File: config.mk
export PLATFORM = ihp-sg13g2
export DESIGN_NAME = hilo_ctrl_flat
export DESIGN_NICKNAME = d
export VERILOG_FILES = /design/src/rtl/hilo_ctrl_if.sv /design/src/rtl/hilo_ctrl.sv /design/src/flat_wrapper.sv
export SDC_FILE = /design/constraint.sdc
export NUM_CORES = 1
export LEC_CHECK = 0
export CELL_PAD_IN_SITES_DETAIL_PLACEMENT = 1
export CELL_PAD_IN_SITES_GLOBAL_PLACEMENT = 1
export CORE_UTILIZATION = 55
export CTS_BUF_LIST = sg13g2_buf_8
export CTS_CLUSTER_DIAMETER = 200
export DETAILED_ROUTE_END_ITERATION = 7
export DONT_BUFFER_PORTS = 1
export MAX_ROUTING_LAYER = Metal4
export PLACE_DENSITY_LB_ADDON = 0.1
export SYNTH_ARGS = -nofsm -noshare
export SYNTH_HDL_FRONTEND = slang
export SYNTH_SLANG_ARGS = --single-unit
File: constraint.sdc
create_clock -name clk -period 2.1 [get_ports clk]
set_input_delay 0.315 -clock clk [delete_from_list [all_inputs] [get_ports clk]]
set_output_delay 0.315 -clock clk [all_outputs]
set_load 0.01 [all_outputs]
File: src/rtl/hilo_ctrl_if.sv
// Request-side bus of hilo_ctrl: opcode/operands, multiplier product, and ready/busy status.
interface hilo_ctrl_if;
    logic        op_valid;
    logic [2:0]  op;
    logic        sign;
    logic [31:0] data_a;
    logic [31:0] data_b;
    logic [63:0] mul_res;
    logic        op_ready;
    logic        busy;

    modport master (output op_valid, op, sign, data_a, data_b, mul_res,
                    input  op_ready, busy);
    modport slave  (input  op_valid, op, sign, data_a, data_b, mul_res,
                    output op_ready, busy);
endinterface

File: src/rtl/hilo_ctrl.sv
// HI/LO register controller: MUL/MTHI/MTLO complete on accept, DIV runs through an external divider.
// Optional multiply-accumulate (MADD/MSUB) is enabled by defining HILO_MADD_EN.
module hilo_ctrl #(
    parameter int DIV_TIMEOUT = 64
) (
    input  logic        clk,
    input  logic        rst_n,
    hilo_ctrl_if.slave  req,
    input  logic        flush,
    output logic [31:0] div_a,
    output logic [31:0] div_b,
    output logic        div_sign,
    output logic        div_start,
    input  logic        div_done,
    input  logic [31:0] div_q,
    input  logic [31:0] div_r,
    output logic [31:0] hi,
    output logic [31:0] lo,
    output logic        dz_err,
    output logic        to_err
);
    localparam int CW = $clog2(DIV_TIMEOUT) + 1;
    localparam logic [2:0] OP_MUL  = 3'b001;
    localparam logic [2:0] OP_DIV  = 3'b010;
    localparam logic [2:0] OP_MADD = 3'b011;
    localparam logic [2:0] OP_MSUB = 3'b100;
    localparam logic [2:0] OP_MTHI = 3'b101;
    localparam logic [2:0] OP_MTLO = 3'b110;

    typedef enum logic [1:0] {IDLE, START, WAIT} state_t;

    state_t        state, nxt;
    logic [CW-1:0] cnt, cnt_nxt;
    logic [63:0]   hilo_nxt;
    logic          lat, dz_nxt, to_nxt;

    always_ff @(posedge clk or negedge rst_n) begin
        if (!rst_n) state <= IDLE;
        else        state <= nxt;
    end

    always_comb begin
        nxt      = state;
        cnt_nxt  = cnt;
        hilo_nxt = {hi, lo};
        lat      = 1'b0;
        dz_nxt   = 1'b0;
        to_nxt   = 1'b0;
        unique case (state)
            IDLE: begin
                if (req.op_valid) begin
                    case (req.op)
                        OP_MUL:  hilo_nxt = req.mul_res;
                        OP_MTHI: hilo_nxt[63:32] = req.data_a;
                        OP_MTLO: hilo_nxt[31:0]  = req.data_a;
`ifdef HILO_MADD_EN
                        OP_MADD: hilo_nxt = {hi, lo} + req.mul_res;
                        OP_MSUB: hilo_nxt = {hi, lo} - req.mul_res;
`else
                        OP_MADD, OP_MSUB: ;
`endif
                        OP_DIV: begin
                            if (req.data_b == 32'd0) begin
                                dz_nxt = 1'b1;
                            end else begin
                                lat = 1'b1;
                                nxt = START;
                            end
                        end
                        default: ;
                    endcase
                end
            end
            START: begin
                cnt_nxt = '0;
                nxt     = flush ? IDLE : WAIT;
            end
            WAIT: begin
                // flush outranks both completion and timeout
                if (flush) begin
                    nxt = IDLE;
                end else if (div_done) begin
                    hilo_nxt = {div_r, div_q};
                    nxt      = IDLE;
                end else if (cnt == CW'(DIV_TIMEOUT - 1)) begin
                    to_nxt = 1'b1;
                    nxt    = IDLE;
                end else begin
                    cnt_nxt = cnt + 1'b1;
                end
            end
            default: nxt = IDLE;
        endcase
    end

    always_ff @(posedge clk or negedge rst_n) begin
        if (!rst_n) begin
            cnt      <= '0;
            hi       <= '0;
            lo       <= '0;
            div_a    <= '0;
            div_b    <= '0;
            div_sign <= 1'b0;
            dz_err   <= 1'b0;
            to_err   <= 1'b0;
        end else begin
            cnt    <= cnt_nxt;
            hi     <= hilo_nxt[63:32];
            lo     <= hilo_nxt[31:0];
            dz_err <= dz_nxt;
            to_err <= to_nxt;
            if (lat) begin
                div_a    <= req.data_a;
                div_b    <= req.data_b;
                div_sign <= req.sign;
            end
        end
    end

    assign div_start    = (state == START);
    assign req.op_ready = (state == IDLE);
    assign req.busy     = (state != IDLE);
endmodule

File: src/flat_wrapper.sv
// flat-port wrapper written by rule: the top's interface ports become plain ports
module hilo_ctrl_flat 
#(
    parameter int DIV_TIMEOUT = 64
)
  (clk, rst_n, flush, div_a, div_b, div_sign, div_start, div_done, div_q, div_r, hi, lo, dz_err, to_err, req_op_valid, req_op, req_sign, req_data_a, req_data_b, req_mul_res, req_op_ready, req_busy);
  hilo_ctrl_if req_i ();
  input  logic clk;
  input  logic rst_n;
  input  logic flush;
  output logic [31:0] div_a;
  output logic [31:0] div_b;
  output logic div_sign;
  output logic div_start;
  input  logic div_done;
  input  logic [31:0] div_q;
  input  logic [31:0] div_r;
  output logic [31:0] hi;
  output logic [31:0] lo;
  output logic dz_err;
  output logic to_err;
  input wire logic [$bits(req_i.op_valid)-1:0] req_op_valid;
  input wire logic [$bits(req_i.op)-1:0] req_op;
  input wire logic [$bits(req_i.sign)-1:0] req_sign;
  input wire logic [$bits(req_i.data_a)-1:0] req_data_a;
  input wire logic [$bits(req_i.data_b)-1:0] req_data_b;
  input wire logic [$bits(req_i.mul_res)-1:0] req_mul_res;
  output wire logic [$bits(req_i.op_ready)-1:0] req_op_ready;
  output wire logic [$bits(req_i.busy)-1:0] req_busy;
  assign req_i.op_valid = req_op_valid;
  assign req_i.op = req_op;
  assign req_i.sign = req_sign;
  assign req_i.data_a = req_data_a;
  assign req_i.data_b = req_data_b;
  assign req_i.mul_res = req_mul_res;
  assign req_op_ready = req_i.op_ready;
  assign req_busy = req_i.busy;
  hilo_ctrl #(.DIV_TIMEOUT(DIV_TIMEOUT)) u_core (.clk(clk), .rst_n(rst_n), .req(req_i), .flush(flush), .div_a(div_a), .div_b(div_b), .div_sign(div_sign), .div_start(div_start), .div_done(div_done), .div_q(div_q), .div_r(div_r), .hi(hi), .lo(lo), .dz_err(dz_err), .to_err(to_err));
endmodule
==> results of run 1 <==
## logic make-up (layout without fill, tap and decap cells)
kind of cell	count (synthesis)	count (layout)	synth area share [%]
compound gates	10	10	0.838
buf+inv	39	113	4.39
flops	140	140	53.7
mux	260	260	37.0
simple gates	52	52	4.02
## cell type report
| cell class | instances | area (um2) | area share [%] |
|---|---|---|---|
| clock buffer | 49 | 1160 | 8.35 |
| clock inverter | 12 | 65.3 | 0.472 |
| inverter | 4 | 23.6 | 0.170 |
| multi-input combinational | 322 | 5350 | 38.6 |
| sequential | 140 | 6860 | 49.5 |
| timing repair buffer | 48 | 397 | 2.87 |
## where the power goes
group | total (mW) | internal [mW] | switching [mW]
Clock | 2.57 | 1.72 | 0.850
Combinational | 0.573 | 0.412 | 0.161
Sequential | 4.85 | 4.38 | 0.476
Total | 8.00 | 6.51 | 1.49
## worst max-delay path by stage
| stage | endpoint | slack [ps] | from |
|---|---|---|---|
| finish | u_core.div_a[20] | 620 | u_core.state[1] |
| CTS | u_core.div_a[20] | 600 | u_core.state[1] |
| global placement | u_core.div_a[15] | 350 | req_data_b[17] |
| global route | u_core.cnt[2] | 510 | u_core.state[1] |
| floorplan | u_core.div_a[23] | 800 | req_data_b[17] |
| detailed placement | u_core.div_sign | 360 | req_data_b[17] |
## cells in the final DEF, fill, tap and decap left out, types with 5 or more instances in the layout
| cell type | instances |
|---|---|
| buf_1 | 37 |
| mux2_1 | 254 |
| nor4_1 | 11 |
| dfrbpq_1 | 140 |
| buf_8 | 51 |
| inv_1 | 15 |
| nand2b_1 | 5 |
| mux2_2 | 6 |
| nand3_1 | 6 |
| nor2b_1 | 7 |
| buf_2 | 9 |
## flip-flops by register name, indices dropped and copies added, names as in the netlist
name and cells:
u_core.dz_err 1, u_core.state 2, u_core.hi 32, u_core.to_err 1
u_core.lo 32, u_core.div_b 32, u_core.div_a 32, u_core.div_sign 1
u_core.cnt 7
## metrics by stage
stage          setup WS, ps  hold WS, ps
2_1_floorplan           802          266
3_3_place_gp            352          278
3_5_place_dp            362          303
4_1_cts                 598         64.6
5_1_grt                 512         53.4
6_report                623         81.2
## routing by layer
| layer | up-vias | global-route usage (%) |
|---|---|---|
| Metal1 | 2078 | - |
| Metal2 | 2122 | 27.1 |
| Metal3 | 65 | 18.7 |
| Metal4 | 0 | 0 |
| Metal5 | - | - |
==> impl_metrics.csv, run 1 <==
group,metric,value,unit
logic_synthesis,yosysWarnings,1,
logic_synthesis,yosys.area.top_type_share,53.7,%
clock_network,holdBufCountCts,0,
clock_network,cts.repair_timing.setup_buffer_count,0,
pwr,leakagePower,601,nW
critical_path,critPathCaptureType,"flop",
critical_path,crit-reg2reg-capture,"u_core.div_a[20]",
sta,worst_slew_margin_rel,86.8,%
die,fp.dieH,187,um
finish,non_filler_cells_final,575,
drt,top_layer,"Metal4",
critical_path,cp.depth,8,
clock_network,clkSlewWorstSetupHoldPaths,30,ps
die,core_area,0.0224,mm2
pwr,worst_ir_drop_vdd,0.00379,V
drt,metal4_wirelength,579,um
logic_synthesis,netlist.top_cell.by_area,"dfrbpq_1",
clock_network,cts_tree,"built",
finish,final_area,0.0138,mm2
sta,finClkSkew,5.25,ps
finish,nets,766,
critical_path,type_of_element_launching_the_critical_path,"flop",
critical_path,timing.critical_path.arrival,1660,ps
die,initial_core_utilization,57.1,%
critical_path,crit_type,"flop to flop",
logic_synthesis,yosys.cell_count.top_type,"mux2_1",
logic_synthesis,synth-seq-area-share,53.7,%
place,post_placement_cell_count,514,
global_routing,grt_max_degree,141,
clock_network,cts-buffers-inserted,49,
sta,fmaxAchievable,677,MHz
logic_synthesis,netlist_top_cells_area,"dfrbpq_1 (54%), mux2_1 (36%), buf_16 (1.8%)",
place,gp_routability_congestion,0.831,
critical_path,worst-endpoint-required,2280,ps
run,cap_viol_max_count,0,
drt,vias_per_cell,7.42,
clock_network,clk_path_buf_depth,3,
drt,detail_route.wl_per_cell,52.3,um
drt,detail-route-antenna-nets,0,
critical_path,cp_num_buf_inv,4,
global_routing,grt_antenna_before_repair,0,
pwr,totalPowerFinal,8.00,mW
sta,tightest_slew,330,ps
die,num_tap_cells,0,
hold_path,min_from,"flush",
outcome,status,"complete, but fails checks",
critical_path,crit_path_max_fanout,8,
logic_synthesis,synth.net_count,702,
sta,fin_setup_tns,0,ps
critical_path,crit-reg2reg-launch,"u_core.state[1]",
drt,wirelength,30100,um
finish,num_antenna_cells,0,
drt,detail_route.drc_violations,0,
hold_path,timing.hold.worst.class,"input port to flop",
clock_network,post_cts_resize_count,0,
global_routing,residual_overflow_from_global_routing,0,
clock_network,clock-root-buffer,"buf_8",
clock_network,num_clock_sinks,140,
sta,timing_max_transition_violations_final,0,
drt,first_pass_iters,4,
finish,fillCellCount,1162,
clock_network,htreeDepth,5,
drt,vias,4265,
clock_network,clk_latency,300,ps
critical_path,critPathMaxStageDelay,220,ps
hold_path,worst_hold_path.num_cells,1,
global_routing,grt_pass1_wl,42800,um
logic_synthesis,synthesis.area,0.0128,mm2
drt,routedLengthmetal2,15100,um
sta,max_fanout_violation_count,1,
sta,setup_viol_count_final,0,
critical_path,worst_r2r_path_depth,8,
place,detailed_place.area,0.0126,mm2
logic_synthesis,postSynth.topFlopCell,"dfrbpq_1",
sta,rsz0062_at_grt,"no",
outcome,violations,"fanout limit",
die,floorplan.rows,39,
place,port_buffers,0,
sta,final_cycle_share,70.3,%
die,die_width,187,um
hold_path,endpoint_of_the_worst_hold_path,"u_core.state[1]",
logic_synthesis,synth.distinct_cells,27,
global_routing,grt.total_usage,15.6,%
logic_synthesis,synth.ff_latch_count,140,
sta,final_period_minus_worst_setup_slack,1480,ps
logic_synthesis,synth_area_per_cell,25.5,um2
die,top_level_ports,335,
drt,detail_route.iter0.violations,208,
logic_synthesis,synth.top_cells.by_count,"mux2_1 (254), dfrbpq_1 (140), buf_2 (16)",
critical_path,cpLargestDelayFamily,"buffers and inverters",
finish,post-route-util,61.9,%
critical_path,worst-r2r-setup-slack,620,ps
pwr,powerDensity,578,mW/mm2
place,dp.final_hpwl,24000,um
critical_path,cp_cell_sequence,"or2_1 -> inv_2 -> and4_1 -> o21ai_1 -> buf_1 -> buf_8 -> buf_2 -> mux2_1",
global_routing,vias_in_the_first_global_route,4698,
critical_path,cpMaxStageDelayCell,"dfrbpq_1",
logic_synthesis,syn_inst,501,
drt,wl_metal3,14400,um
finish,post_route_cells_drive_above_1_share,11.7,%
sta,final-hold-violation-count,0,
finish,areaGrowthSynthToFinish,8.47,%
die,floorplan.die_area,0.0351,mm2
Power figures use the tool's default switching activity.
==> run 2, diff against run 1 <==
Settings changed: CORE_UTILIZATION 55 to 51.
Clock period 2.1 ns to 1.5 ns, I/O delays scaled along.
==> run 2 against run 1 <==
Compared with the run above: the run still ends with fanout limit unresolved; clock-buffer cell count unchanged; sequential power rose by 40%; via count is 0.49% higher; largest cell class unchanged; maximum frequency rose by 7.1%; wire length increased by 1.8%; critical path depth is the same; first-iteration DRC count down 0.96%; clock skew grew 3.0 ps; combinational power is 43% higher; die area increased by 6.4%; register-to-register slack worse by 500 ps; non-clock buffer count rose by 6; largest power group unchanged.
==> impl_metrics.csv, run 2 (synthesized netlist as in run 1, its figures left out) <==
group,metric,value,unit
drt,detail_route.wl_per_cell,52.7,um
run,cap_viol_max_count,0,
finish,final_common_cell,"mux2_1",
critical_path,crit_type,"flop to flop",
clock_network,clock-root-buffer,"buf_8",
clock_network,clk_path_buf_depth,3,
die,top_level_ports,335,
clock_network,htreeDepth,5,
sta,worst_slew_margin_rel,83.8,%
sta,final-hold-violation-count,0,
sta,timing_max_transition_violations_final,0,
drt,vias,4286,
global_routing,global_route.peak_usage_layer,"Metal2",
critical_path,type_of_element_launching_the_critical_path,"flop",
sta,setup_viol_count_final,0,
global_routing,residual_overflow_from_global_routing,0,
sta,fmaxAchievable,726,MHz
global_routing,grt_antenna_before_repair,0,
outcome,violations,"fanout limit",
drt,first_pass_iters,5,
finish,final_cell_mix,"mux2_1 (254), dfrbpq_1 (140), buf_8 (60)",
clock_network,cts_tree,"built",
global_routing,grt.total_usage,14.8,%
pwr,powerDensity,795,mW/mm2
finish,final_area,0.0141,mm2
sta,final_period_minus_worst_setup_slack,1380,ps
critical_path,timing.critical_path.arrival,1560,ps
critical_path,critPathCaptureType,"flop",
pwr,worst_ir_drop_vdd,0.00689,V
place,port_buffers,0,
sta,final_cycle_share,91.9,%
sta,max_fanout_violation_count,1,
global_routing,vias_in_the_first_global_route,4796,
sta,finClkSkew,8.27,ps
die,num_tap_cells,0,
finish,nets,772,
global_routing,metal2_usage,25.6,%
sta,tightest_slew,406,ps
finish,num_antenna_cells,0,
clock_network,num_clock_sinks,140,
finish,post_route_cells_drive_above_1_share,15.7,%
drt,wirelength,30600,um
critical_path,crit_path_max_fanout,8,
global_routing,gr_metal3_demand_resource,18.1,%
sta,rsz0062_at_grt,"no",
die,die_width,193,um
drt,detail_route.iter0.violations,206,
die,floorplan.die_area,0.0373,mm2
clock_network,cts-buffers-inserted,49,
outcome,status,"complete, but fails checks",
global_routing,grt_max_degree,141,
global_routing,grtUsagemetal4,0.0238,%
hold_path,timing.hold.worst.class,"input port to asynchronous set/reset pin",
clock_network,clk_latency,310,ps
clock_network,clkSlewWorstSetupHoldPaths,20,ps
finish,fillCellCount,1339,
place,dp.final_hpwl,24300,um
drt,vias_per_cell,7.38,
drt,detail_route.drc_violations,0,
pwr,totalPowerFinal,11.2,mW
die,fp.dieH,193,um
finish,areaGrowthSynthToFinish,10.7,%
place,gp_routability_congestion,0.814,
pwr,leakagePower,719,nW
clock_network,cts.repair_timing.setup_buffer_count,0,
die,core_area,0.0245,mm2
drt,detail-route-antenna-nets,0,
die,initial_core_utilization,52.2,%
die,floorplan.rows,41,
place,detailed_place.area,0.0129,mm2
critical_path,worst-endpoint-required,1680,ps
global_routing,grt_pass1_wl,42900,um
-- run 2: changes by cell type in the layout (fill, tap and decap cells not counted), sizes merged --
cell         change
dlygate4sd3      +1
buf              +5
-- run 2: repair_timing --
action | in CTS | in global routing
hold endpoints to repair | 1 | 0
hold buffers | 1 | 0
endpoints found under the setup margin | 0 | 8
resized for setup | 0 | 1
-- run 2: worst paths after layout --
kind                                       from               end  slack [ps]  cells after the start
worst max-delay path            u_core.state[1]  u_core.div_b[19]         120                      8
worst min-delay path                      rst_n  u_core.div_b[13]          30                      0
worst max register to register  u_core.state[1]  u_core.div_b[19]         120                      8
worst min register to register    u_core.cnt[6]     u_core.cnt[6]         300                      2
max in group asynchronous                 rst_n      u_core.lo[5]        1310                      0
min in group clk                  req_data_b[1]   u_core.div_b[1]          50                      1
-- run 2: stage by stage --
stage / TNS (ps) / util (%) / cells / hold WS, ps / setup WS [ps]
finish: 0 / 57.8 / 581 / 29.7 / 122
global route: 0 / 57.8 / 581 / 9.25 / 22.1
CTS: 0 / 57.7 / 581 / 23.9 / 46.3
detailed placement: -212 / 52.7 / 519 / 284 / -36.9
global placement: -93.9 / 52.7 / 518 / 280 / -12.3
floorplan: 0 / - / 501 / 266 / 292
-- run 2: where the power goes --
group	internal, mW	switching [mW]	total (mW)
Sequential	6.13	0.659	6.79
Clock	2.41	1.22	3.63
Combinational	0.596	0.225	0.821
Total	9.13	2.10	11.2
-- run 2: per-layer routing --
| metal | routed length [um] | vias up |
|---|---|---|
| Metal1 | - | 2096 |
| Metal5 | 0 | - |
| Metal3 | 14700 | 56 |
| Metal4 | 450 | 0 |
| Metal2 | 15500 | 2134 |
-- run 2: worst max-delay path: stages, from the launching register on --
cell and delay, ps:
dfrbpq_1 230, or2_1 180, inv_2 70, and4_1 220
o21ai_1 90, buf_2 120, buf_2 120, buf_8 100
mux2_1 130
-- run 2: area by class of cell --
class / count / area [um2] / area share, %
clock buffers: 49 / 1160 / 8.18
clock inverters: 12 / 65.3 / 0.462
inverters: 4 / 23.6 / 0.167
multi-input cells: 322 / 5350 / 37.9
flip-flops and latches: 140 / 6860 / 48.5
repair buffers: 54 / 680 / 4.81
